The PDK used here is IHP SG13G2 with a modified .lib file: the timing, capacitance and power values were changed, while the .lef, .gds and wire RC files are unchanged. All results below are for the modified .lib, and differ from what the original PDK gives.

[config.mk]
export PLATFORM = ihp-sg13g2
export DESIGN_NAME = mips_instr_encoder
export DESIGN_NICKNAME = d
export VERILOG_FILES = /design/src/rtl/mips_isa_pkg.sv /design/src/rtl/mips_instr_pack.sv /design/src/rtl/mips_instr_encoder.sv
export SDC_FILE = /design/constraint.sdc
export NUM_CORES = 1
export LEC_CHECK = 0
export ABC_AREA = 1
export BUFFER_PORTS_ARGS = -buffer_cell sg13g2_buf_1
export CORE_ASPECT_RATIO = 0.9
export CORE_MARGIN = 25
export CORE_UTILIZATION = 58
export DETAILED_ROUTE_END_ITERATION = 8
export LIB_FILES = /design/modified/sg13g2_stdcell_typ_1p20V_25C.lib
export PLACE_DENSITY = 0.95
export SYNTH_ARGS = -nofsm -noshare
export SYNTH_HDL_FRONTEND = slang
export SYNTH_HIERARCHICAL = 1
export SYNTH_SLANG_ARGS = --single-unit
export TNS_END_PERCENT = 20
[constraint.sdc]
create_clock -name clk -period 2.4 [get_ports clk]
set_input_delay 0.36 -clock clk [delete_from_list [all_inputs] [get_ports clk]]
set_output_delay 0.36 -clock clk [all_outputs]
set_load 0.02 [all_outputs]
[src/rtl/mips_isa_pkg.sv]
// Shared MIPS ISA constants for the control decoder and the program loader:
// opcodes, R-type function codes, the loader's request-kind encoding and field packers.
package mips_isa_pkg;

    localparam logic [5:0] OP_RTYPE = 6'h00;
    localparam logic [5:0] OP_LW    = 6'h23;
    localparam logic [5:0] OP_SW    = 6'h2B;
    localparam logic [5:0] OP_BEQ   = 6'h04;

    localparam logic [5:0] FUNC_ADD = 6'h20;
    localparam logic [5:0] FUNC_SUB = 6'h22;
    localparam logic [5:0] FUNC_AND = 6'h24;
    localparam logic [5:0] FUNC_OR  = 6'h25;

    typedef enum logic [2:0] {
        KIND_ADD     = 3'd0,
        KIND_SUB     = 3'd1,
        KIND_AND     = 3'd2,
        KIND_OR      = 3'd3,
        KIND_LW      = 3'd4,
        KIND_SW      = 3'd5,
        KIND_BEQ     = 3'd6,
        KIND_INVALID = 3'd7
    } kind_t;

    function automatic logic [31:0] pack_rtype(input logic [4:0] rs, input logic [4:0] rt,
                                               input logic [4:0] rd, input logic [5:0] func);
        return {OP_RTYPE, rs, rt, rd, 5'd0, func};
    endfunction

    function automatic logic [31:0] pack_itype(input logic [5:0] op, input logic [4:0] rs,
                                               input logic [4:0] rt, input logic [15:0] imm);
        return {op, rs, rt, imm};
    endfunction

endpackage

[src/rtl/mips_instr_pack.sv]
// Combinational instruction packer: turns one symbolic request into a 32-bit MIPS
// word. BEQ targets are absolute word addresses, converted relative to pointer+1.
module mips_instr_pack
    import mips_isa_pkg::*;
#(
    parameter int ADDR_W = 8
) (
    input  logic [2:0]        kind,
    input  logic [4:0]        rs,
    input  logic [4:0]        rt,
    input  logic [4:0]        rd,
    input  logic [15:0]       imm,
    input  logic [ADDR_W-1:0] pointer,
    output logic [31:0]       word,
    output logic              valid_kind
);

    localparam logic [15:0] ADDR_MASK = 16'((32'd1 << ADDR_W) - 32'd1);

    logic [15:0] target;
    logic [15:0] next_pc;
    logic [15:0] beq_offset;

    // Offset wraps mod 2^16; out-of-range targets are deliberately not flagged.
    assign target     = imm & ADDR_MASK;
    assign next_pc    = 16'(pointer) + 16'd1;
    assign beq_offset = target - next_pc;

    always_comb begin
        // NOTE: every output gets a default before the case so no path leaves it unassigned; otherwise a latch is inferred.
        word       = '0;
        valid_kind = 1'b1;
        case (kind_t'(kind))
            KIND_ADD: word = pack_rtype(rs, rt, rd, FUNC_ADD);
            KIND_SUB: word = pack_rtype(rs, rt, rd, FUNC_SUB);
            KIND_AND: word = pack_rtype(rs, rt, rd, FUNC_AND);
            KIND_OR:  word = pack_rtype(rs, rt, rd, FUNC_OR);
            KIND_LW:  word = pack_itype(OP_LW, rs, rt, imm);
            KIND_SW:  word = pack_itype(OP_SW, rs, rt, imm);
            KIND_BEQ: word = pack_itype(OP_BEQ, rs, rt, beq_offset);
            default:  valid_kind = 1'b0;
        endcase
    end

endmodule

[src/rtl/mips_instr_encoder.sv]
// Program loader: accepts symbolic instruction requests, packs them into MIPS words
// and writes them sequentially into instruction memory with back-pressure.
module mips_instr_encoder
    import mips_isa_pkg::*;
#(
    parameter int                ADDR_W    = 8,
    parameter logic [ADDR_W-1:0] BASE_ADDR = '0
) (
    input  logic              clk,
    input  logic              rst,
    input  logic              start,
    input  logic              in_valid,
    output logic              in_ready,
    input  logic [2:0]        in_kind,
    input  logic [4:0]        in_rs,
    input  logic [4:0]        in_rt,
    input  logic [4:0]        in_rd,
    input  logic [15:0]       in_imm,
    output logic              mem_we,
    output logic [ADDR_W-1:0] mem_addr,
    output logic [31:0]       mem_wdata,
    input  logic              mem_ready,
    output logic [ADDR_W:0]   instr_count,
    output logic              err,
    output logic              full
);

    typedef enum logic [1:0] {
        ST_IDLE,
        ST_ACCEPT,
        ST_WRITE,
        ST_FULL
    } state_t;

    localparam logic [ADDR_W-1:0] PTR_ONE = 1;
    localparam logic [ADDR_W:0]   CNT_ONE = 1;

    state_t            state;
    state_t            next_state;
    logic [ADDR_W-1:0] pointer;
    logic [31:0]       packed_word;
    logic              valid_kind;
    logic              accept;
    logic              reject;
    logic              commit;

    mips_instr_pack #(
        .ADDR_W (ADDR_W)
    ) u_pack (
        .kind       (in_kind),
        .rs         (in_rs),
        .rt         (in_rt),
        .rd         (in_rd),
        .imm        (in_imm),
        .pointer    (pointer),
        .word       (packed_word),
        .valid_kind (valid_kind)
    );

    // Ready drops while start/rst are asserted so a restart never silently swallows a request.
    assign in_ready = (state == ST_ACCEPT) && !start && !rst;
    assign accept   = in_ready && in_valid && valid_kind;
    assign reject   = in_ready && in_valid && !valid_kind;
    assign commit   = (state == ST_WRITE) && mem_ready;
    assign mem_we   = (state == ST_WRITE);
    assign full     = (state == ST_FULL);

    always_ff @(posedge clk) begin
        // NOTE: clocked state uses non-blocking assignments so every register samples pre-edge values.
        if (rst) begin
            state <= ST_IDLE;
        end else begin
            state <= next_state;
        end
    end

    always_comb begin
        next_state = state;
        if (start) begin
            next_state = ST_ACCEPT;
        end else begin
            case (state)
                ST_ACCEPT: if (accept) next_state = ST_WRITE;
                ST_WRITE: begin
                    if (mem_ready) begin
                        next_state = (mem_addr == '1) ? ST_FULL : ST_ACCEPT;
                    end
                end
                ST_IDLE, ST_FULL: next_state = state;
                default: next_state = ST_IDLE;
            endcase
        end
    end

    // mem_addr keeps the last written address after commit; pointer is the next one.
    always_ff @(posedge clk) begin
        if (rst) begin
            pointer     <= BASE_ADDR;
            instr_count <= '0;
            err         <= 1'b0;
            mem_addr    <= BASE_ADDR;
            mem_wdata   <= '0;
        end else if (start) begin
            pointer     <= BASE_ADDR;
            instr_count <= '0;
            err         <= 1'b0;
            mem_addr    <= BASE_ADDR;
        end else begin
            if (accept) begin
                mem_addr  <= pointer;
                mem_wdata <= packed_word;
            end
            if (reject) begin
                err <= 1'b1;
            end
            if (commit) begin
                pointer     <= pointer + PTR_ONE;
                instr_count <= instr_count + CNT_ONE;
            end
        end
    end

endmodule

[ihp-sg13g2_excerpts/config.mk]
# From ihp-sg13g2/config.mk (excerpt)
# The design's config.mk overrides what is set with ?=.
export DONT_USE_CELLS += \
sg13g2_lgcp_1 \
sg13g2_sighold \
sg13g2_slgcp_1 \
sg13g2_dfrbp_2
export CORE_MARGIN ?= 17.5
export PLACE_DENSITY ?= 0.65
export MIN_ROUTING_LAYER    ?= Metal2
export MAX_ROUTING_LAYER    ?= Metal5
[ihp-sg13g2_excerpts/tech.lef]
# From ihp-sg13g2/lef/sg13g2_tech.lef (excerpt)
LAYER Metal1
  TYPE ROUTING ;
  DIRECTION HORIZONTAL ;
  PITCH 0.42 ;
  WIDTH 0.16 ;
END Metal1
LAYER Metal2
  TYPE ROUTING ;
  DIRECTION VERTICAL ;
  PITCH 0.48 ;
  WIDTH 0.20 ;
END Metal2
LAYER Metal3
  TYPE ROUTING ;
  DIRECTION HORIZONTAL ;
  PITCH 0.42 ;
  WIDTH 0.20 ;
END Metal3
LAYER Metal4
  TYPE ROUTING ;
  DIRECTION VERTICAL ;
  PITCH 0.48 ;
  WIDTH 0.20 ;
END Metal4
LAYER Metal5
  TYPE ROUTING ;
  DIRECTION HORIZONTAL ;
  PITCH 0.42 ;
  WIDTH 0.20 ;
END Metal5
# From ihp-sg13g2/lef/sg13g2_stdcell.lef (excerpt)
SITE CoreSite
  CLASS CORE ;
  SIZE 0.48 BY 3.78 ;
END CoreSite
[ihp-sg13g2_excerpts/setRC.tcl]
# From ihp-sg13g2/setRC.tcl (excerpt)
# Resistance in kohm and capacitance in pF, per um of wire. Final timing uses extracted values instead.
set_layer_rc -layer Metal2 -resistance 2.53519E-03 -capacitance 1.69121E-04
set_layer_rc -layer Metal3 -resistance 1.54329E-03 -capacitance 1.82832E-04
set_layer_rc -layer Metal4 -resistance 6.31424E-04 -capacitance 1.66454E-04
set_layer_rc -layer Metal5 -resistance 6.84051E-04 -capacitance 8.57431E-05
set_wire_rc -signal -resistance 2.07259E-03 -capacitance 1.73072E-04
set_wire_rc -clock -resistance 2.48603E-03 -capacitance 1.44812E-04
[ihp-sg13g2_excerpts/modified/cells.lib]
/* Modified .lib (not the original IHP SG13G2 values) */
/* An excerpt, not the whole library; the values are the modified ones that the flow read. Cells:
   for some kinds of gate, the type with the most total area after synthesis of the first run. Some
   cells of the worst setup path after synthesis of the first run are included. Some of that path's
   arcs have their delay table, with only the index points near the path's slews and loads. The
   other tables are samples, cut to their first index points. Other cells, attributes and tables are
   omitted. */
/* /design/modified/sg13g2_stdcell_typ_1p20V_25C.lib (modified) */
library (sg13g2_stdcell_typ_1p20V_25C) {
  delay_model : table_lookup;
  capacitive_load_unit (1,pf);
  leakage_power_unit : "1pW";
  time_unit : "1ns";
  voltage_unit : "1V";
  nom_voltage : 1.2;
  power_lut_template (POWER_7x7ds1) {
    variable_1 : input_transition_time;
    variable_2 : total_output_net_capacitance;
  }
  lu_table_template (TIMING_DELAY_7x7ds1) {
    variable_1 : input_net_transition;
    variable_2 : total_output_net_capacitance;
  }
  power_lut_template (passive_POWER_7x1ds1) {
    variable_1 : input_transition_time;
  }
  cell (sg13g2_a21oi_1) {
    area : 9.072;
    cell_leakage_power : 104.174;
    pin (Y) {
      direction : "output";
      function : "!((A1*A2)+B1)";
      max_capacitance : 0.3;
      timing () {
        related_pin : "A1";
        timing_sense : negative_unate;
        timing_type : combinational;
        cell_rise (TIMING_DELAY_7x7ds1) {
          index_1 ("0.0186, 0.0966, 0.174");
          index_2 ("0.001, 0.0234");
          values ( \
            "0.0445647, 0.169768", \
            "0.0690154, 0.200604", \
            "0.0823998, 0.226529" \
          );
        }
      }
      internal_power () {
        related_pin : "B1";
        rise_power (POWER_7x7ds1) {
          index_1 ("0.0186, 0.0966");
          index_2 ("0.001, 0.0234");
          values ( \
            "0.00169768, 0.0020364", \
            "0.00165268, 0.00184801" \
          );
        }
      }
    }
    pin (A1) {
      direction : "input";
      capacitance : 0.00283308;
    }
    pin (A2) {
      direction : "input";
      capacitance : 0.00286652;
    }
    pin (B1) {
      direction : "input";
      capacitance : 0.00270559;
    }
  }
  cell (sg13g2_and2_1) {
    area : 9.072;
    cell_leakage_power : 216.048;
    pin (X) {
      direction : "output";
      function : "(A*B)";
      max_capacitance : 0.3;
      timing () {
        related_pin : "A";
        timing_sense : positive_unate;
        timing_type : combinational;
        cell_rise (TIMING_DELAY_7x7ds1) {
          index_1 ("0.0186, 0.0966");
          index_2 ("0.001, 0.0234");
          values ( \
            "0.0841978, 0.171554", \
            "0.125079, 0.213671" \
          );
        }
      }
    }
    pin (A) {
      direction : "input";
      capacitance : 0.00185607;
    }
    pin (B) {
      direction : "input";
      capacitance : 0.00185137;
    }
  }
  cell (sg13g2_buf_1) {
    area : 7.2576;
    cell_leakage_power : 183.126;
    pin (X) {
      direction : "output";
      function : "A";
      max_capacitance : 0.3;
      timing () {
        related_pin : "A";
        timing_sense : positive_unate;
        timing_type : combinational;
        cell_fall (TIMING_DELAY_7x7ds1) {
          index_1 ("0.0186, 0.0966");
          index_2 ("0.001, 0.0234, 0.039");
          values ( \
            "0.0574411, 0.117601, 0.155624", \
            "0.0931746, 0.154928, 0.193023" \
          );
        }
      }
    }
    pin (A) {
      direction : "input";
      capacitance : 0.00162964;
    }
  }
  cell (sg13g2_dfrbpq_1) {
    area : 48.9888;
    cell_leakage_power : 724.933;
    pin (Q) {
      direction : "output";
      function : "IQ";
      max_capacitance : 0.3;
      timing () {
        related_pin : "CLK";
        timing_sense : non_unate;
        timing_type : rising_edge;
        cell_rise (TIMING_DELAY_7x7ds1) {
          index_1 ("0.0186, 0.0966, 0.174");
          index_2 ("0.001, 0.0234");
          values ( \
            "0.131302, 0.186107", \
            "0.162862, 0.21815", \
            "0.184424, 0.23961" \
          );
        }
      }
    }
    pin (CLK) {
      direction : "input";
      capacitance : 0.00199417;
      internal_power () {
        rise_power (passive_POWER_7x1ds1) {
          index_1 ("0.0186, 0.0966, 0.174");
          values ( \
            "0.00817463, 0.00788877, 0.00790831" \
          );
        }
      }
    }
    pin (D) {
      direction : "input";
      capacitance : 0.00102213;
    }
    pin (RESET_B) {
      direction : "input";
      capacitance : 0.0036624;
    }
    ff (IQ,IQN) {
      clear : "RESET_B'";
      clocked_on : "CLK";
      next_state : "D";
    }
  }
  cell (sg13g2_inv_1) {
    area : 5.4432;
    cell_leakage_power : 61.7431;
    pin (Y) {
      direction : "output";
      function : "!(A)";
      max_capacitance : 0.3;
      timing () {
        related_pin : "A";
        timing_sense : negative_unate;
        timing_type : combinational;
        cell_rise (TIMING_DELAY_7x7ds1) {
          index_1 ("0.0966, 0.174");
          index_2 ("0.001, 0.0234");
          values ( \
            "0.0458084, 0.146486", \
            "0.0568782, 0.185185" \
          );
        }
      }
    }
    pin (A) {
      direction : "input";
      capacitance : 0.00220794;
    }
  }
  cell (sg13g2_nand2_1) {
    area : 7.2576;
    cell_leakage_power : 135.68;
    pin (Y) {
      direction : "output";
      function : "!(A*B)";
      max_capacitance : 0.3;
      internal_power () {
        related_pin : "B";
        rise_power (POWER_7x7ds1) {
          index_1 ("0.0186, 0.0966, 0.174");
          index_2 ("0.001, 0.0234");
          values ( \
            "0.00186061, 0.00200133", \
            "0.0017151, 0.00187149", \
            "0.00182606, 0.00181267" \
          );
        }
      }
    }
    pin (A) {
      direction : "input";
      capacitance : 0.0026262;
    }
    pin (B) {
      direction : "input";
      capacitance : 0.00271009;
    }
  }
  cell (sg13g2_nand3_1) {
    area : 9.072;
    pin (Y) {
      direction : "output";
      function : "!(A*B*C)";
      max_capacitance : 0.3;
      timing () {
        related_pin : "A";
        timing_sense : negative_unate;
        timing_type : combinational;
        cell_fall (TIMING_DELAY_7x7ds1) {
          index_1 ("0.174, 0.3294, 0.6408");
          index_2 ("0.001, 0.0234");
          values ( \
            "0.117317, 0.345691", \
            "0.14816, 0.426354", \
            "0.192962, 0.550314" \
          );
        }
      }
    }
    pin (A) {
      direction : "input";
      capacitance : 0.00262059;
    }
    pin (B) {
      direction : "input";
      capacitance : 0.00273864;
    }
    pin (C) {
      direction : "input";
      capacitance : 0.00271104;
    }
  }
  cell (sg13g2_nor2_1) {
    area : 7.2576;
    cell_leakage_power : 111.117;
    pin (Y) {
      direction : "output";
      function : "!(A+B)";
      max_capacitance : 0.3;
    }
    pin (A) {
      direction : "input";
      capacitance : 0.00215888;
    }
    pin (B) {
      direction : "input";
      capacitance : 0.00207253;
    }
  }
  cell (sg13g2_nor3_2) {
    area : 16.3296;
    pin (Y) {
      direction : "output";
      function : "!(A+B+C)";
      max_capacitance : 0.6;
      timing () {
        related_pin : "C";
        timing_sense : negative_unate;
        timing_type : combinational;
        cell_rise (TIMING_DELAY_7x7ds1) {
          index_1 ("0.0186, 0.0966");
          index_2 ("0.001, 0.0468, 0.078");
          values ( \
            "0.0699098, 0.382824, 0.590046", \
            "0.104986, 0.427087, 0.635391" \
          );
        }
      }
    }
    pin (A) {
      direction : "input";
      capacitance : 0.00408938;
    }
    pin (B) {
      direction : "input";
      capacitance : 0.00408378;
    }
    pin (C) {
      direction : "input";
      capacitance : 0.00395601;
    }
  }
  cell (sg13g2_o21ai_1) {
    area : 9.072;
    cell_leakage_power : 174.763;
    pin (Y) {
      direction : "output";
      function : "!((A1+A2)*B1)";
      max_capacitance : 0.3;
      timing () {
        related_pin : "A1";
        timing_sense : negative_unate;
        timing_type : combinational;
        cell_rise (TIMING_DELAY_7x7ds1) {
          index_1 ("0.0186, 0.0966, 0.174");
          index_2 ("0.001, 0.0234");
          values ( \
            "0.0634994, 0.212446", \
            "0.0905809, 0.24323", \
            "0.10819, 0.269577" \
          );
        }
      }
    }
    pin (A1) {
      direction : "input";
      capacitance : 0.00229265;
    }
    pin (A2) {
      direction : "input";
      capacitance : 0.00227161;
    }
    pin (B1) {
      direction : "input";
      capacitance : 0.00218255;
    }
  }
  cell (sg13g2_or2_1) {
    area : 9.072;
    cell_leakage_power : 105.703;
    pin (X) {
      direction : "output";
      function : "(A+B)";
      max_capacitance : 0.3;
      timing () {
        related_pin : "B";
        timing_sense : positive_unate;
        timing_type : combinational;
        cell_fall (TIMING_DELAY_7x7ds1) {
          index_1 ("0.0186, 0.0966");
          index_2 ("0.001, 0.0234");
          values ( \
            "0.0860163, 0.150795", \
            "0.117977, 0.183621" \
          );
        }
      }
    }
    pin (A) {
      direction : "input";
      capacitance : 0.00244406;
    }
    pin (B) {
      direction : "input";
      capacitance : 0.00227415;
    }
  }
  cell (sg13g2_tiehi) {
    area : 7.2576;
    cell_leakage_power : 109.164;
    pin (L_HI) {
      direction : "output";
      function : "1";
    }
  }
  cell (sg13g2_xor2_1) {
    area : 14.5152;
    cell_leakage_power : 297.555;
    pin (X) {
      direction : "output";
      function : "(A^B)";
      max_capacitance : 0.3;
      timing () {
        related_pin : "A";
        timing_sense : non_unate;
        timing_type : combinational;
        cell_rise (TIMING_DELAY_7x7ds1) {
          index_1 ("0.0186, 0.0966, 0.174");
          index_2 ("0.001, 0.0234");
          values ( \
            "0.0927874, 0.301254", \
            "0.137997, 0.353552", \
            "0.165663, 0.397575" \
          );
        }
      }
    }
    pin (A) {
      direction : "input";
      capacitance : 0.00494093;
    }
    pin (B) {
      direction : "input";
      capacitance : 0.00441662;
    }
  }
}
Results with the modified .lib:
# Word level (Yosys, flattened, before mapping)
# Index checks and enable logic that the tools add are counted.
[op_classes] eq_ne=15 reduce_logical=17 bitwise=2 mux=7 n_addsub=4
[op_table] op="one-hot mux 32 bit (7 select lines)" n=1
[op_table] op="subtractor 8 x 16 -> 16 bit" n=1
[op_table] op="adder 8 x 1 -> 9 bit (second input constant)" n=1
[op_table] op="adder 9 x 1 -> 9 bit (second input constant)" n=1
[op_table] op="equality test 3 bit (second input constant)" n=3
[op_table] op="adder 8 x 1 -> 8 bit (second input constant)" n=1
[op_table] op="equality test 8 bit (second input constant)" n=1
[op_table] op="OR reduction 7 bit" n=1
[op_table] op="equality test 3 x 2 -> 1 bit (second input constant)" n=2
[op_table] op="logical AND 1 bit" n=6
[op_table] op="2-to-1 mux 2 bit" n=3
[op_table] op="AND reduction 3 bit" n=2
[op_table] op="equality test 2 bit (second input constant)" n=2
[op_table] op="!= test 2 bit (second input constant)" n=2
[op_table] op="one-hot mux 2 bit (2 select lines)" n=1
[op_table] op="OR reduction 2 bit" n=2
[op_table] op="equality test 3 x 1 -> 1 bit (second input constant)" n=1
[op_table] op="zero test 1 bit" n=3
[op_table] op="zero test 3 bit" n=1
[op_table] op="!= test 3 x 2 -> 1 bit (second input constant)" n=1
[op_table] op="!= test 3 bit (second input constant)" n=1
[op_table] op="equality test 2 x 1 -> 1 bit (second input constant)" n=1
[op_table] op="zero test 2 bit" n=1
[op_table] op="2-to-1 mux 1 bit" n=2
[op_table] op="other kinds (3)" n=4
[word_totals] out_inout_bits=53 reg_bits=60 input_bits=39 word_cells=52

# Longest topological paths before layout
# Gate-level depths: netlist of the first run.
[depth] ltp_word=8 mapped_depth=14 mapped_depth_nobuf=14

# Modules after synthesis
# Netlist of the first run, hierarchy kept.
[by_module_without_submodules] mod="mips_instr_encoder" instances=1 seq_area_each_um2=2939.3 cells_each=276 area_per_inst_um2=4673.9
[by_module_without_submodules] mod="mips_instr_pack" instances=1 seq_area_each_um2=0.0 cells_each=123 area_per_inst_um2=1021.3

# Least setup slack after synthesis of the first run
# Ideal clock, no wire load.
[synth_timing] kind="input to register" startpoint="input rst" endpoint="register mem_wdata[28]" setup_ns=0.105 arrival_ns=1.478 required_ns=2.295 path_stages=8 path_buffers=2 slack_ns=0.817 cell_sequence="buf_1 > or2_1 > nor3_2 > nand3_1 > inv_1 > buf_1 > nand2_1 > a21oi_1"
[synth_via] elab_chain_cells=5
[synth_rtl] element="start: declaration" line_no="mips_instr_encoder.sv:10" source="input logic rst,"
[synth_rtl] element="zero test 1 bit" line_no="mips_instr_encoder.sv:61" source="assign in_ready = (state == ST_ACCEPT) && !start && !rst;"
[synth_rtl] element="logical AND 1 bit" line_no="mips_instr_encoder.sv:61"
[synth_rtl] element="named net in_ready" line_no="mips_instr_encoder.sv:13" source="output logic in_ready,"
[synth_rtl] element="logical AND 1 bit (2 in series)" line_no="mips_instr_encoder.sv:62" source="assign accept = in_ready && in_valid && valid_kind;"
[synth_rtl] element="AND reduction 2 bit (no source line)"
[synth_rtl] element="end signal: assignment" line_no="mips_instr_encoder.sv:111" source="mem_wdata <= packed_word;"
[synth_rtl] element="end: declaration" line_no="mips_instr_encoder.sv:21" source="output logic [31:0] mem_wdata,"
# The timed path passes the listed nets, and every way through them passes these cells.
# A chain may end at the register's enable or synchronous reset.

# Final worst setup path of the first run
[layout_timing] startpoint="register pointer[0]" endpoint="register mem_wdata[10]"
[layout_via] elab_chain_cells=3
[layout_rtl] element="start: declaration" line_no="mips_instr_encoder.sv:40" source="logic [ADDR_W-1:0] pointer;"
[layout_rtl] element="start signal: assignment" line_no="mips_instr_encoder.sv:117" source="pointer <= pointer + PTR_ONE;"
[layout_rtl] element="adder 8 x 1 -> 9 bit" line_no="mips_instr_pack.sv:26" source="assign next_pc = 16'(pointer) + 16'd1;"
[layout_rtl] element="subtractor 8 x 16 -> 16 bit" line_no="mips_instr_pack.sv:27" source="assign beq_offset = target - next_pc;"
[layout_rtl] element="one-hot mux 32 bit (7 select lines)" line_no="mips_instr_pack.sv:33" source="case (kind_t'(kind))"
[layout_rtl] element="named net packed_word[10]" line_no="mips_instr_encoder.sv:41" source="logic [31:0] packed_word;"
# The timed path passes the listed nets, and every way through them passes these cells.

# Use of the excerpt's cells after synthesis of the first run
[synth_cell_usage] cell_type="dfrbpq_1" n=60 total_area_um2=2939.3
[synth_cell_usage] cell_type="nand2_1" n=88 total_area_um2=638.7
[synth_cell_usage] cell_type="a21oi_1" n=50 total_area_um2=453.6
[synth_cell_usage] cell_type="o21ai_1" n=41 total_area_um2=372.0
[synth_cell_usage] cell_type="nor2_1" n=31 total_area_um2=225.0
[synth_cell_usage] cell_type="inv_1" n=39 total_area_um2=212.3
[synth_cell_usage] cell_type="buf_1" n=17 total_area_um2=123.4
[synth_cell_usage] cell_type="nand3_1" n=6 total_area_um2=54.4
[synth_cell_usage] cell_type="and2_1" n=4 total_area_um2=36.3
[synth_cell_usage] cell_type="xor2_1" n=2 total_area_um2=29.0
[synth_cell_usage] cell_type="or2_1" n=2 total_area_um2=18.1
[synth_cell_usage] cell_type="nor3_2" n=1 total_area_um2=16.3
[synth_cell_usage] cell_type="tiehi" n=1 total_area_um2=7.3
[synth_cell_usage] cell_type="types not in the excerpt (16)" n=57 total_area_um2=569.5
[synth_cell_usage] cell_type="all cells" n=399 total_area_um2=5695.2

# Cell delays on the worst setup path before layout of the first run
# Ideal clock, no wire load.
[synth_path_start] kind="input to register" port_arrival_ns=0.3600
[synth_arcs] cell_type="buf_1" arc="A -> X" edges="fall -> fall" in_slew_ns=0.0000 fanout=7 output_load_pF=0.0150 arc_delay_ns=0.0862 t_out_ns=0.4462
[synth_arcs] cell_type="or2_1" arc="B -> X" edges="fall -> fall" in_slew_ns=0.0598 fanout=2 output_load_pF=0.0054 arc_delay_ns=0.1158 t_out_ns=0.5620
[synth_arcs] cell_type="nor3_2" arc="C -> Y" edges="fall -> rise" in_slew_ns=0.0357 fanout=3 output_load_pF=0.0255 arc_delay_ns=0.2458 t_out_ns=0.8078
[synth_arcs] cell_type="nand3_1" arc="A -> Y" edges="rise -> fall" in_slew_ns=0.2918 fanout=2 output_load_pF=0.0038 arc_delay_ns=0.1737 t_out_ns=0.9815
[synth_arcs] cell_type="inv_1" arc="A -> Y" edges="fall -> rise" in_slew_ns=0.1368 fanout=9 output_load_pF=0.0215 arc_delay_ns=0.1567 t_out_ns=1.1381
[synth_arcs] cell_type="buf_1" arc="A -> X" edges="rise -> rise" in_slew_ns=0.1293 fanout=10 output_load_pF=0.0266 arc_delay_ns=0.1824 t_out_ns=1.3205
[synth_arcs] cell_type="nand2_1" arc="A -> Y" edges="rise -> fall" in_slew_ns=0.1277 fanout=1 output_load_pF=0.0029 arc_delay_ns=0.0934 t_out_ns=1.4139
[synth_arcs] cell_type="a21oi_1" arc="A1 -> Y" edges="fall -> rise" in_slew_ns=0.0816 fanout=1 output_load_pF=0.0010 arc_delay_ns=0.0644 t_out_ns=1.4783
[synth_capture] arrival_ns=1.4783 required_ns=2.2954 slack_ns=0.8171

Results with the modified .lib:
==> results by group, run 1 <==
Setup path
  – CP Launch Type: register
  – CP endpoint kind: register
  – Critical-path cell list: inv_4 -> nand2_2 -> o21ai_1 -> a21oi_2 -> o21ai_1 -> a21oi_2 -> o21ai_1 -> o21ai_1 -> o21ai_1 -> buf_1 -> o21ai_1 -> nand2_1 -> a21oi_1
  – CP Launch Point: pointer[0]
  – Worst R2R Start: pointer[0]
  – CP delay by family, top: compound AO/OA/AOI/OAI gates
  – Crit Path Class: reg2reg
  – Worst stage delay on the critical path: 0.20 ns
  – CP required: 2.61 ns
  – CP Max Fanout: 8
  – Critical path arrival: 1.92 ns
  – Critical-path top delay cell: dfrbpq_1
  – Critical path buffers and inverters: 2
  – R2r setup slk: 0.70 ns
  – Top cell by count, worst path: o21ai_1

STA
  – Post-layout min period: 1.70 ns
  – Setup TNS: 0 ns
  – Slew Viols, Final: 0
  – Period utilisation layout: 71.0%
  – RSZ-0062 raised after global routing: no
  – Least-Margin Pin Slew: 0.417 ns
  – Rel. slew slack: 83.4%
  – Highest clock rate: 0.587 GHz
  – Max-fanout violation count: 1
  – Final setup vio count: 0
  – Final worst slack: 0.696 ns
  – Worst Skew: 0.00412 ns
  – Final hold viol count: 0

Clock network
  – Root Driver: buf_4
  – CTS clk-pin slew, worst paths: 0.03 ns
  – Num CTS Buffers: 17
  – Clk Latency, worst-skew pair: 0.32 ns
  – Clk sink count: 60
  – CTS tree: done
  – Post-CTS Resized: 0
  – Worst-case clock buffer depth: 2
  – H-tree level count: 4
  – CTS Hold Bufs: 0
  – Post-CTS setup buffer count: 0

Logic synthesis
  – Synth Warn #: 4
  – Sequential area share after synthesis: 51.6%
  – Simple-gate share of the synthesized area: 24.0%
  – Compound-Gate Fraction of Synth Area: 16.6%
  – Post-Syn Area: 5700 um2
  – Mux cell area share after synthesis: 0%
  – Flops & latches, synth: 60
  – Syn Area/Cell: 14.3 um2
  – Ranking of synthesized cells by area: dfrbpq_1 52%, nand2_1 11%, a21oi_1 8.0%, o21ai_1 6.5%, nor2_1 4.0%
  – Cell taking the most area after synthesis: dfrbpq_1
  – Largest family of logic cells by synthesized area: simple AND/OR/NAND/NOR gates
  – XOR/XNOR Fraction of Synth Area: 0.510%
  – Synth Instances: 399
  – Most common cell in the netlist: nand2_1
  – Top cells by count, synth: 88 x nand2_1, 60 x dfrbpq_1, 50 x a21oi_1, 41 x o21ai_1, 39 x inv_1
  – Synth top area share: 51.6%
  – Main synth FF type: dfrbpq_1
  – Post-synth cell types: 29

Power
  – Power Density: 244 nW/um2
  – Clk pwr share: 37.2%
  – Lkg Pwr: 285 nW
  – Internal power: 1.47 mW
  – Reg power frac: 57.3%
  – Total power of the final layout: 1.77 mW
  – Peak supply drop: 2.07 mV
  – Logic pwr share: 5.5%
  – Net Sw Frac: 17.1%
  – NetSw: 302 uW

Place
  – DP Wirelength: 10500 um
  – Post-Place Cell Area: 6820 um2
  – Gp weighted congestion: 0.541
  – # port buffers: 91
  – Place WS: 0.463 ns

Finish
  – Multi-input logic area: 2340 um2
  – Ant diodes: 0
  – Layout cell share with drive strength beyond 1: 4.51%
  – Layout Nets: 614
  – Fillcell total: 432
  – Area grow syn2layout: 27.1%
  – Register area: 2940 um2
  – Final Util: 76.9%
  – Finished Cell Area: 7240 um2

Detailed routing
  – Antenna-violating nets left: 0
  – Initial DRC count: 205
  – Vias per inst: 5.37
  – DR pass1 iterations: 4
  – Via count: 3099
  – Drt total wl: 12900 um
  – DR DRC count: 0
  – Routed len/inst: 22.4 um

Global route
  – Grt total ovfl: 0
  – Global-route wire length before repair: 20300 um
  – Total Routing Usage GR: 8.04%
  – Largest net degree at the start of global routing: 17
  – Number of global-route vias before repair: 3144
  – Antenna violations before repair: 0

Outcome
  – Outcome: complete, but fails checks
  – Violated checks: fanout limit

Min path
  – Hold/Removal Path Class: in2reg
  – Hold Startpoint: start

Floorplan
  – Core ar.: 9410 um2
  – Tapcell count: 0
  – Die Width: 154 um
  – I/O pin count: 92
  – Die Ht: 144 um
  – # rows: 24
  – Die Area: 22200 um2
  – Initial core utilization: 60.6%

Flow run
  – Max cap viols: 0
-- metal layers --
layer   global-route usage [%]  vias up  wire length, um
Metal3                    11.5      103             5370
Metal2                    21.5     1360             6950
Metal1                       -     1634                -
Metal5                       0        -                1
Metal4                   0.260        2              627
-- power groups by stage --
stage	Clock, mW	Sequential [mW]	Combinational [mW]
floorplan	0	1.03	0.0526
detailed placement	0	1.02	0.0926
CTS	0.665	1.01	0.0942
global route	0.722	1.01	0.111
finish	0.658	1.01	0.0966
global placement	0	1.02	0.0883
-- worst register-to-register path: cells and delay by family (launching register included) --
kind | cells | stage delay (ns)
compound gates | 9 | 1.01
buf+inv | 2 | 0.23
flops | 1 | 0.20
simple gates | 2 | 0.17
-- metrics by stage --
stage	hold WS, ns	cells
2_1_floorplan	0.263	458
3_3_place_gp	0.244	556
3_5_place_dp	0.254	556
4_1_cts	0.236	577
5_1_grt	0.238	577
6_report	0.242	577
-- kinds of logic (layout without fill, tap and decap cells) --
group	after synthesis	after routing
other	2	61
xor gates and xnor gates	2	2
AOI/OAI and AO/OA	101	101
buffers and inverters	62	181
and+or+nand+nor	172	172
DFF	60	60
-- path summary, 6_finish.rpt --
kind / to / cells past startpoint
max reg2reg: mem_wdata[10] / 13
min reg2reg: mem_addr[0] / 2
max: mem_wdata[10] / 13
min: state[0] / 3
-- cells in the final DEF (no fill, tap or decap), types with 2 or more instances in the layout --
cell type  count
nand3_1        6
tiehi         60
xor2_1         2
a21oi_1       50
or2_1          2
nor3_1        11
o21ai_1       41
dfrbpq_1      60
nand4_1        4
and2_1         4
a22oi_1        6
nand2_1       88
inv_4          2
buf_1        118
nor2_2         2
nor2_1        31
buf_8         16
a21oi_2        2
inv_1         43
nand2b_1       3
nor2b_1       18
-- cell type report --
| cell class | instances | share of cell area [%] |
|---|---|---|
| clock buffer | 17 | 5.41 |
| clock inverter | 4 | 0.301 |
| inverter | 42 | 3.33 |
| multi-input combinational | 275 | 32.4 |
| sequential | 60 | 40.6 |
| tie | 61 | 6.12 |
| timing repair buffer | 118 | 11.8 |
-- state kept, by name (all words and copies together) (netlist names) --
name         cells
instr_count      9
mem_wdata       32
pointer          8
err              1
state            2
mem_addr         8
No activity file was read; power rests on OpenSTA's default activity.
==> inputs of run 2 (changes only) <==
--- a/config.mk
+++ b/config.mk
@@ -9,10 +9,10 @@
 export BUFFER_PORTS_ARGS = -buffer_cell sg13g2_buf_1
 export CORE_ASPECT_RATIO = 0.9
 export CORE_MARGIN = 25
-export CORE_UTILIZATION = 58
+export CORE_UTILIZATION = 54
 export DETAILED_ROUTE_END_ITERATION = 8
 export LIB_FILES = /design/modified/sg13g2_stdcell_typ_1p20V_25C.lib
-export PLACE_DENSITY = 0.95
+export PLACE_DENSITY = 0.93
 export SYNTH_ARGS = -nofsm -noshare
 export SYNTH_HDL_FRONTEND = slang
 export SYNTH_HIERARCHICAL = 1
==> constraint.sdc (replaced) <==
create_clock -name clk -period 1.8 [get_ports clk]
set_input_delay 0.27 -clock clk [delete_from_list [all_inputs] [get_ports clk]]
set_output_delay 0.27 -clock clk [all_outputs]
set_load 0.02 [all_outputs]
Results with the modified .lib:
==> results by group, run 2 (same netlist as run 1, synthesis figures left out) <==
Outcome
  – Violated checks: fanout limit
  – Outcome: complete, but fails checks

Floorplan
  – I/O pin count: 92
  – Die Width: 158 um
  – Die Area: 23300 um2
  – # rows: 25
  – Die Ht: 147 um
  – Tapcell count: 0
  – Core ar.: 10200 um2
  – Initial core utilization: 56.1%

Setup path
  – Critical path arrival: 1.89 ns
  – CP required: 2.02 ns
  – CP Launch Type: register
  – CP delay by family, top: compound AO/OA/AOI/OAI gates
  – Crit Path Class: reg2reg
  – Top cell by count, worst path: o21ai_1
  – CP endpoint kind: register
  – Critical-path top delay cell: dfrbpq_1
  – Critical path buffers and inverters: 2
  – Critical-path cell list: inv_4 -> nand2_2 -> o21ai_1 -> a21oi_2 -> o21ai_1 -> a21oi_2 -> o21ai_1 -> o21ai_1 -> o21ai_1 -> buf_2 -> o21ai_1 -> nand2_1 -> a21oi_1
  – CP Max Fanout: 8
  – Worst stage delay on the critical path: 0.19 ns

Detailed routing
  – Initial DRC count: 315
  – DR pass1 iterations: 5
  – Antenna-violating nets left: 0
  – Via count: 3199
  – Vias per inst: 5.50
  – Routed len/inst: 23.3 um
  – Drt total wl: 13600 um
  – DR DRC count: 0

Clock network
  – CTS clk-pin slew, worst paths: 0.03 ns
  – Worst-case clock buffer depth: 2
  – Post-CTS Resized: 0
  – Clk Latency, worst-skew pair: 0.32 ns
  – Num CTS Buffers: 17
  – Post-CTS setup buffer count: 0
  – H-tree level count: 4
  – CTS Hold Bufs: 0
  – Clk sink count: 60
  – CTS tree: done
  – Root Driver: buf_4

STA
  – Rel. slew slack: 83.1%
  – Slew Viols, Final: 0
  – Period utilisation layout: 93.1%
  – Final hold viol count: 0
  – Post-layout min period: 1.68 ns
  – Final setup vio count: 0
  – Max-fanout violation count: 1
  – Least-Margin Pin Slew: 0.423 ns
  – Worst Skew: 0.00415 ns
  – RSZ-0062 raised after global routing: no
  – Highest clock rate: 0.597 GHz

Min path
  – Hold/Removal Path Class: in2reg

Finish
  – Top reg by flops: mem_wdata
  – Largest registers: mem_wdata x32, instr_count x9
  – Final Util: 71.6%
  – Layout Nets: 619
  – Area grow syn2layout: 27.8%
  – Commonest non-fill, non-tap cells in the layout: 121 x buf_1, 88 x nand2_1, 60 x dfrbpq_1, 60 x tiehi, 50 x a21oi_1
  – Layout cell share with drive strength beyond 1: 4.81%
  – Most common cell after layout, fill and taps aside: buf_1
  – Cell Count, Final, Fillers Out: 582
  – Largest register FFs: 32
  – Ant diodes: 0

Global route
  – Global-route wire length before repair: 20700 um
  – Antenna violations before repair: 0
  – Largest net degree at the start of global routing: 17
  – Number of global-route vias before repair: 3085
  – Grt total ovfl: 0
  – Total Routing Usage GR: 8.02%

Place
  – DP Wirelength: 10800 um
  – Gp weighted congestion: 0.518
  – Placed Instances: 561
  – # port buffers: 91

Power
  – Power Density: 324 nW/um2
  – Total power of the final layout: 2.36 mW
  – Peak supply drop: 3.84 mV
  – Lkg Pwr: 367 nW

Flow run
  – Max cap viols: 0
[run 2: routing by layer]
| layer | GRT usage [%] | wire length, um |
|---|---|---|
| Metal3 | 11.1 | 5250 |
| Metal2 | 22.1 | 7630 |
| Metal4 | 0.0582 | 705 |
| Metal5 | 0 | 0 |
[run 2: area by class of cell]
class                      instances  area [um2]
sequential                        60        2940
fill                             483        2880
multi-input combinational        275        2340
timing repair buffer             123         896
tie                               61         443
clock buffer                      17         392
inverter                          42         241
clock inverter                     4        21.8
[run 2: path summary, 6_finish.rpt]
check,start,endpoint,slack [ns],depth (start not counted)
hold reg to reg,mem_addr[6],mem_addr[6],0.26,2
hold / removal,start,state[0],0.14,3
setup / recovery,pointer[0],mem_wdata[9],0.12,13
setup reg to reg,pointer[0],mem_wdata[9],0.12,13
[run 2: worst register-to-register path, stage delays in order, from the launching register on]
cell and delay [ns]:
dfrbpq_1 0.19, inv_4 0.04, nand2_2 0.08, o21ai_1 0.17, a21oi_2 0.10, o21ai_1 0.18, a21oi_2 0.10, o21ai_1 0.12
o21ai_1 0.08, o21ai_1 0.10, buf_2 0.16, o21ai_1 0.09, nand2_1 0.10, a21oi_1 0.07
[run 2: power breakdown]
part	switching (mW)	total (mW)	internal (mW)
combinational	0.0914	0.131	0.0397
clock	0.311	0.881	0.570
sequential	0.00419	1.35	1.35
[run 2: per-stage QoR]
| step | setup TNS, ns | hold WS (ns) | instance area (um2) | worst slack, ns |
|---|---|---|---|---|
| 3_5_place_dp | -0.184 | 0.256 | 6860 | -0.0331 |
| 4_1_cts | 0 | 0.138 | 7280 | 0.118 |
| 3_3_place_gp | 0 | 0.245 | 6860 | 0.113 |
| 6_report | 0 | 0.144 | 7280 | 0.124 |
| 5_1_grt | 0 | 0.135 | 7280 | 0.0193 |
| 2_1_floorplan | 0 | 0.263 | 6120 | 0.307 |
==> inputs of run 3 (changes only) <==
==> constraint.sdc (replaced) <==
create_clock -name clk -period 1.6 [get_ports clk]
set_input_delay 0.24 -clock clk [delete_from_list [all_inputs] [get_ports clk]]
set_output_delay 0.24 -clock clk [all_outputs]
set_load 0.05 [all_outputs]
Results with the modified .lib:
==> results by group, run 3 (same netlist as run 1, synthesis figures left out) <==
Global route
  – Number of global-route vias before repair: 3000
  – Global-route wire length before repair: 19700 um
  – Antenna violations before repair: 0
  – Largest net degree at the start of global routing: 17
  – Total Routing Usage GR: 7.63%
  – Grt total ovfl: 0

Detailed routing
  – Routed Metal3 length: 5410 um
  – Initial DRC count: 246
  – DR DRC count: 0
  – DR pass1 iterations: 4
  – Antenna-violating nets left: 0
  – Drt total wl: 13100 um
  – Vias per inst: 5.35
  – Routed len/inst: 22.3 um
  – Metal2 WL: 7080 um
  – Routed wl Metal4: 640 um
  – Via count: 3154

Floorplan
  – Initial core utilization: 56.1%
  – Tapcell count: 0
  – Die Area: 23300 um2
  – I/O pin count: 92
  – # rows: 25
  – Die Width: 158 um
  – Die Ht: 147 um
  – Core ar.: 10200 um2

Finish
  – Multi-input logic area: 2370 um2
  – Largest register FFs: 32
  – Fillcell total: 467
  – Most common cell after layout, fill and taps aside: buf_1
  – Layout Nets: 627
  – Ant diodes: 0
  – Largest registers: mem_wdata x32, instr_count x9
  – Cell Count, Final, Fillers Out: 590
  – Finished Cell Area: 7380 um2
  – Commonest non-fill, non-tap cells in the layout: 129 x buf_1, 86 x nand2_1, 60 x tiehi
  – Area grow syn2layout: 29.5%
  – Register area: 2940 um2
  – Layout cell share with drive strength beyond 1: 6.10%
  – Top reg by flops: mem_wdata

STA
  – Least-Margin Pin Slew: 0.429 ns
  – Post-layout min period: 1.55 ns
  – Slew Viols, Final: 0
  – Worst hold slack: 0.124 ns
  – Final hold viol count: 0
  – Max-fanout violation count: 1
  – Setup TNS: 0 ns
  – Rel. slew slack: 82.9%
  – Period utilisation layout: 96.9%
  – Final setup vio count: 0
  – RSZ-0062 raised after global routing: yes
  – Highest clock rate: 0.645 GHz
  – Worst Skew: 0.00268 ns

Clock network
  – Worst-case clock buffer depth: 2
  – CTS clk-pin slew, worst paths: 0.03 ns
  – Num CTS Buffers: 17
  – CTS tree: done
  – Clk Latency, worst-skew pair: 0.32 ns
  – H-tree level count: 4
  – Root Driver: buf_4
  – Clk sink count: 60

Setup path
  – R2r setup slk: 0.05 ns
  – Crit Path Class: reg2reg
  – CP Launch Type: register
  – Critical path arrival: 1.76 ns
  – CP endpoint kind: register
  – Worst R2R Start: pointer[1]
  – CP required: 1.81 ns
  – CP Max Fanout: 8
  – R2r worst-path depth: 13
  – RR Endpoint: mem_wdata[15]

Place
  – Placed Instances: 566
  – DP Wirelength: 10700 um
  – Post-Place Cell Area: 6900 um2
  – # port buffers: 91
  – Gp weighted congestion: 0.510

Flow run
  – Max cap viols: 0

Power
  – Lkg Pwr: 363 nW
  – Logic pwr share: 6.1%
  – NetSw: 460 uW
  – Reg power frac: 57.0%
  – Power Density: 361 nW/um2
  – Peak supply drop: 6.25 mV
  – Internal power: 2.20 mW
  – Net Sw Frac: 17.3%
  – Clk pwr share: 36.8%

Min path
  – Hold depth: 3
  – Hold/Removal Path Class: in2reg
  – Hold Startpoint: start
  – Worst hold path endpoint: state[0]

Outcome
  – Outcome: complete, but fails checks
  – Violated checks: fanout limit
run 3: cell types whose count changed in the layout (fill, tap and decap cells not counted), sizes merged:
cell  change
buf       +8
run 3: worst max-delay path by stage:
stage / from / end / slack, ns
6_report: pointer[1] / mem_wdata[15] / 0.05
2_1_floorplan: rst / mem_wdata[28] / -0.08
4_1_cts: pointer[0] / mem_wdata[15] / 0.08
3_3_place_gp: in_imm[1] / mem_wdata[14] / 0.03
5_1_grt: state[0] / instr_count[8] / -0.05
3_5_place_dp: in_imm[0] / mem_wdata[9] / -0.02
run 3: through the flow:
step           setup slack, ns  total power, mW  util [%]
6_report                0.0495             2.66      72.6
2_1_floorplan          -0.0793             1.64         -
3_5_place_dp           -0.0235             1.69      67.9
5_1_grt                -0.0451             2.76      72.6
4_1_cts                 0.0848             2.67      72.0
3_3_place_gp            0.0265             1.68      67.9
run 3: power by group through the flow:
stage	sequential [mW]	combinational, mW	clock (mW)
CTS	1.52	0.156	1.00
floorplan	1.55	0.0888	0
finish	1.52	0.163	0.980
global route	1.52	0.184	1.06
detailed placement	1.53	0.154	0
global placement	1.53	0.148	0
run 3: layout make-up:
class / instances / share of cell area (%)
multi-input combinational: 275 / 32.1
clock inverter: 4 / 0.295
clock buffer: 17 / 5.31
timing repair buffer: 131 / 13.1
sequential: 60 / 39.9
tie: 61 / 6.00
inverter: 42 / 3.30
run 3: critical path, cell delays in order (launching register included):
cell	delay, ns
dfrbpq_2	0.17
inv_1	0.05
nor2_2	0.05
o21ai_1	0.15
a21oi_2	0.09
o21ai_1	0.13
a21oi_2	0.09
o21ai_1	0.11
o21ai_1	0.09
o21ai_1	0.16
buf_8	0.14
o21ai_1	0.06
nand2_1	0.09
a21oi_1	0.07
run 3: repair_timing:
item | in CTS | in global routing
endpoints found under the setup margin | 0 | 11
hold buffers | 0 | 0
resized for setup | 0 | 8
setup buffers | 0 | 3
run 3: metal layers:
layer / global-route usage [%] / share of wire (%)
Metal4: 0 / 4.9
Metal5: 0 / 0
Metal2: 20.3 / 54
Metal3: 11.2 / 41
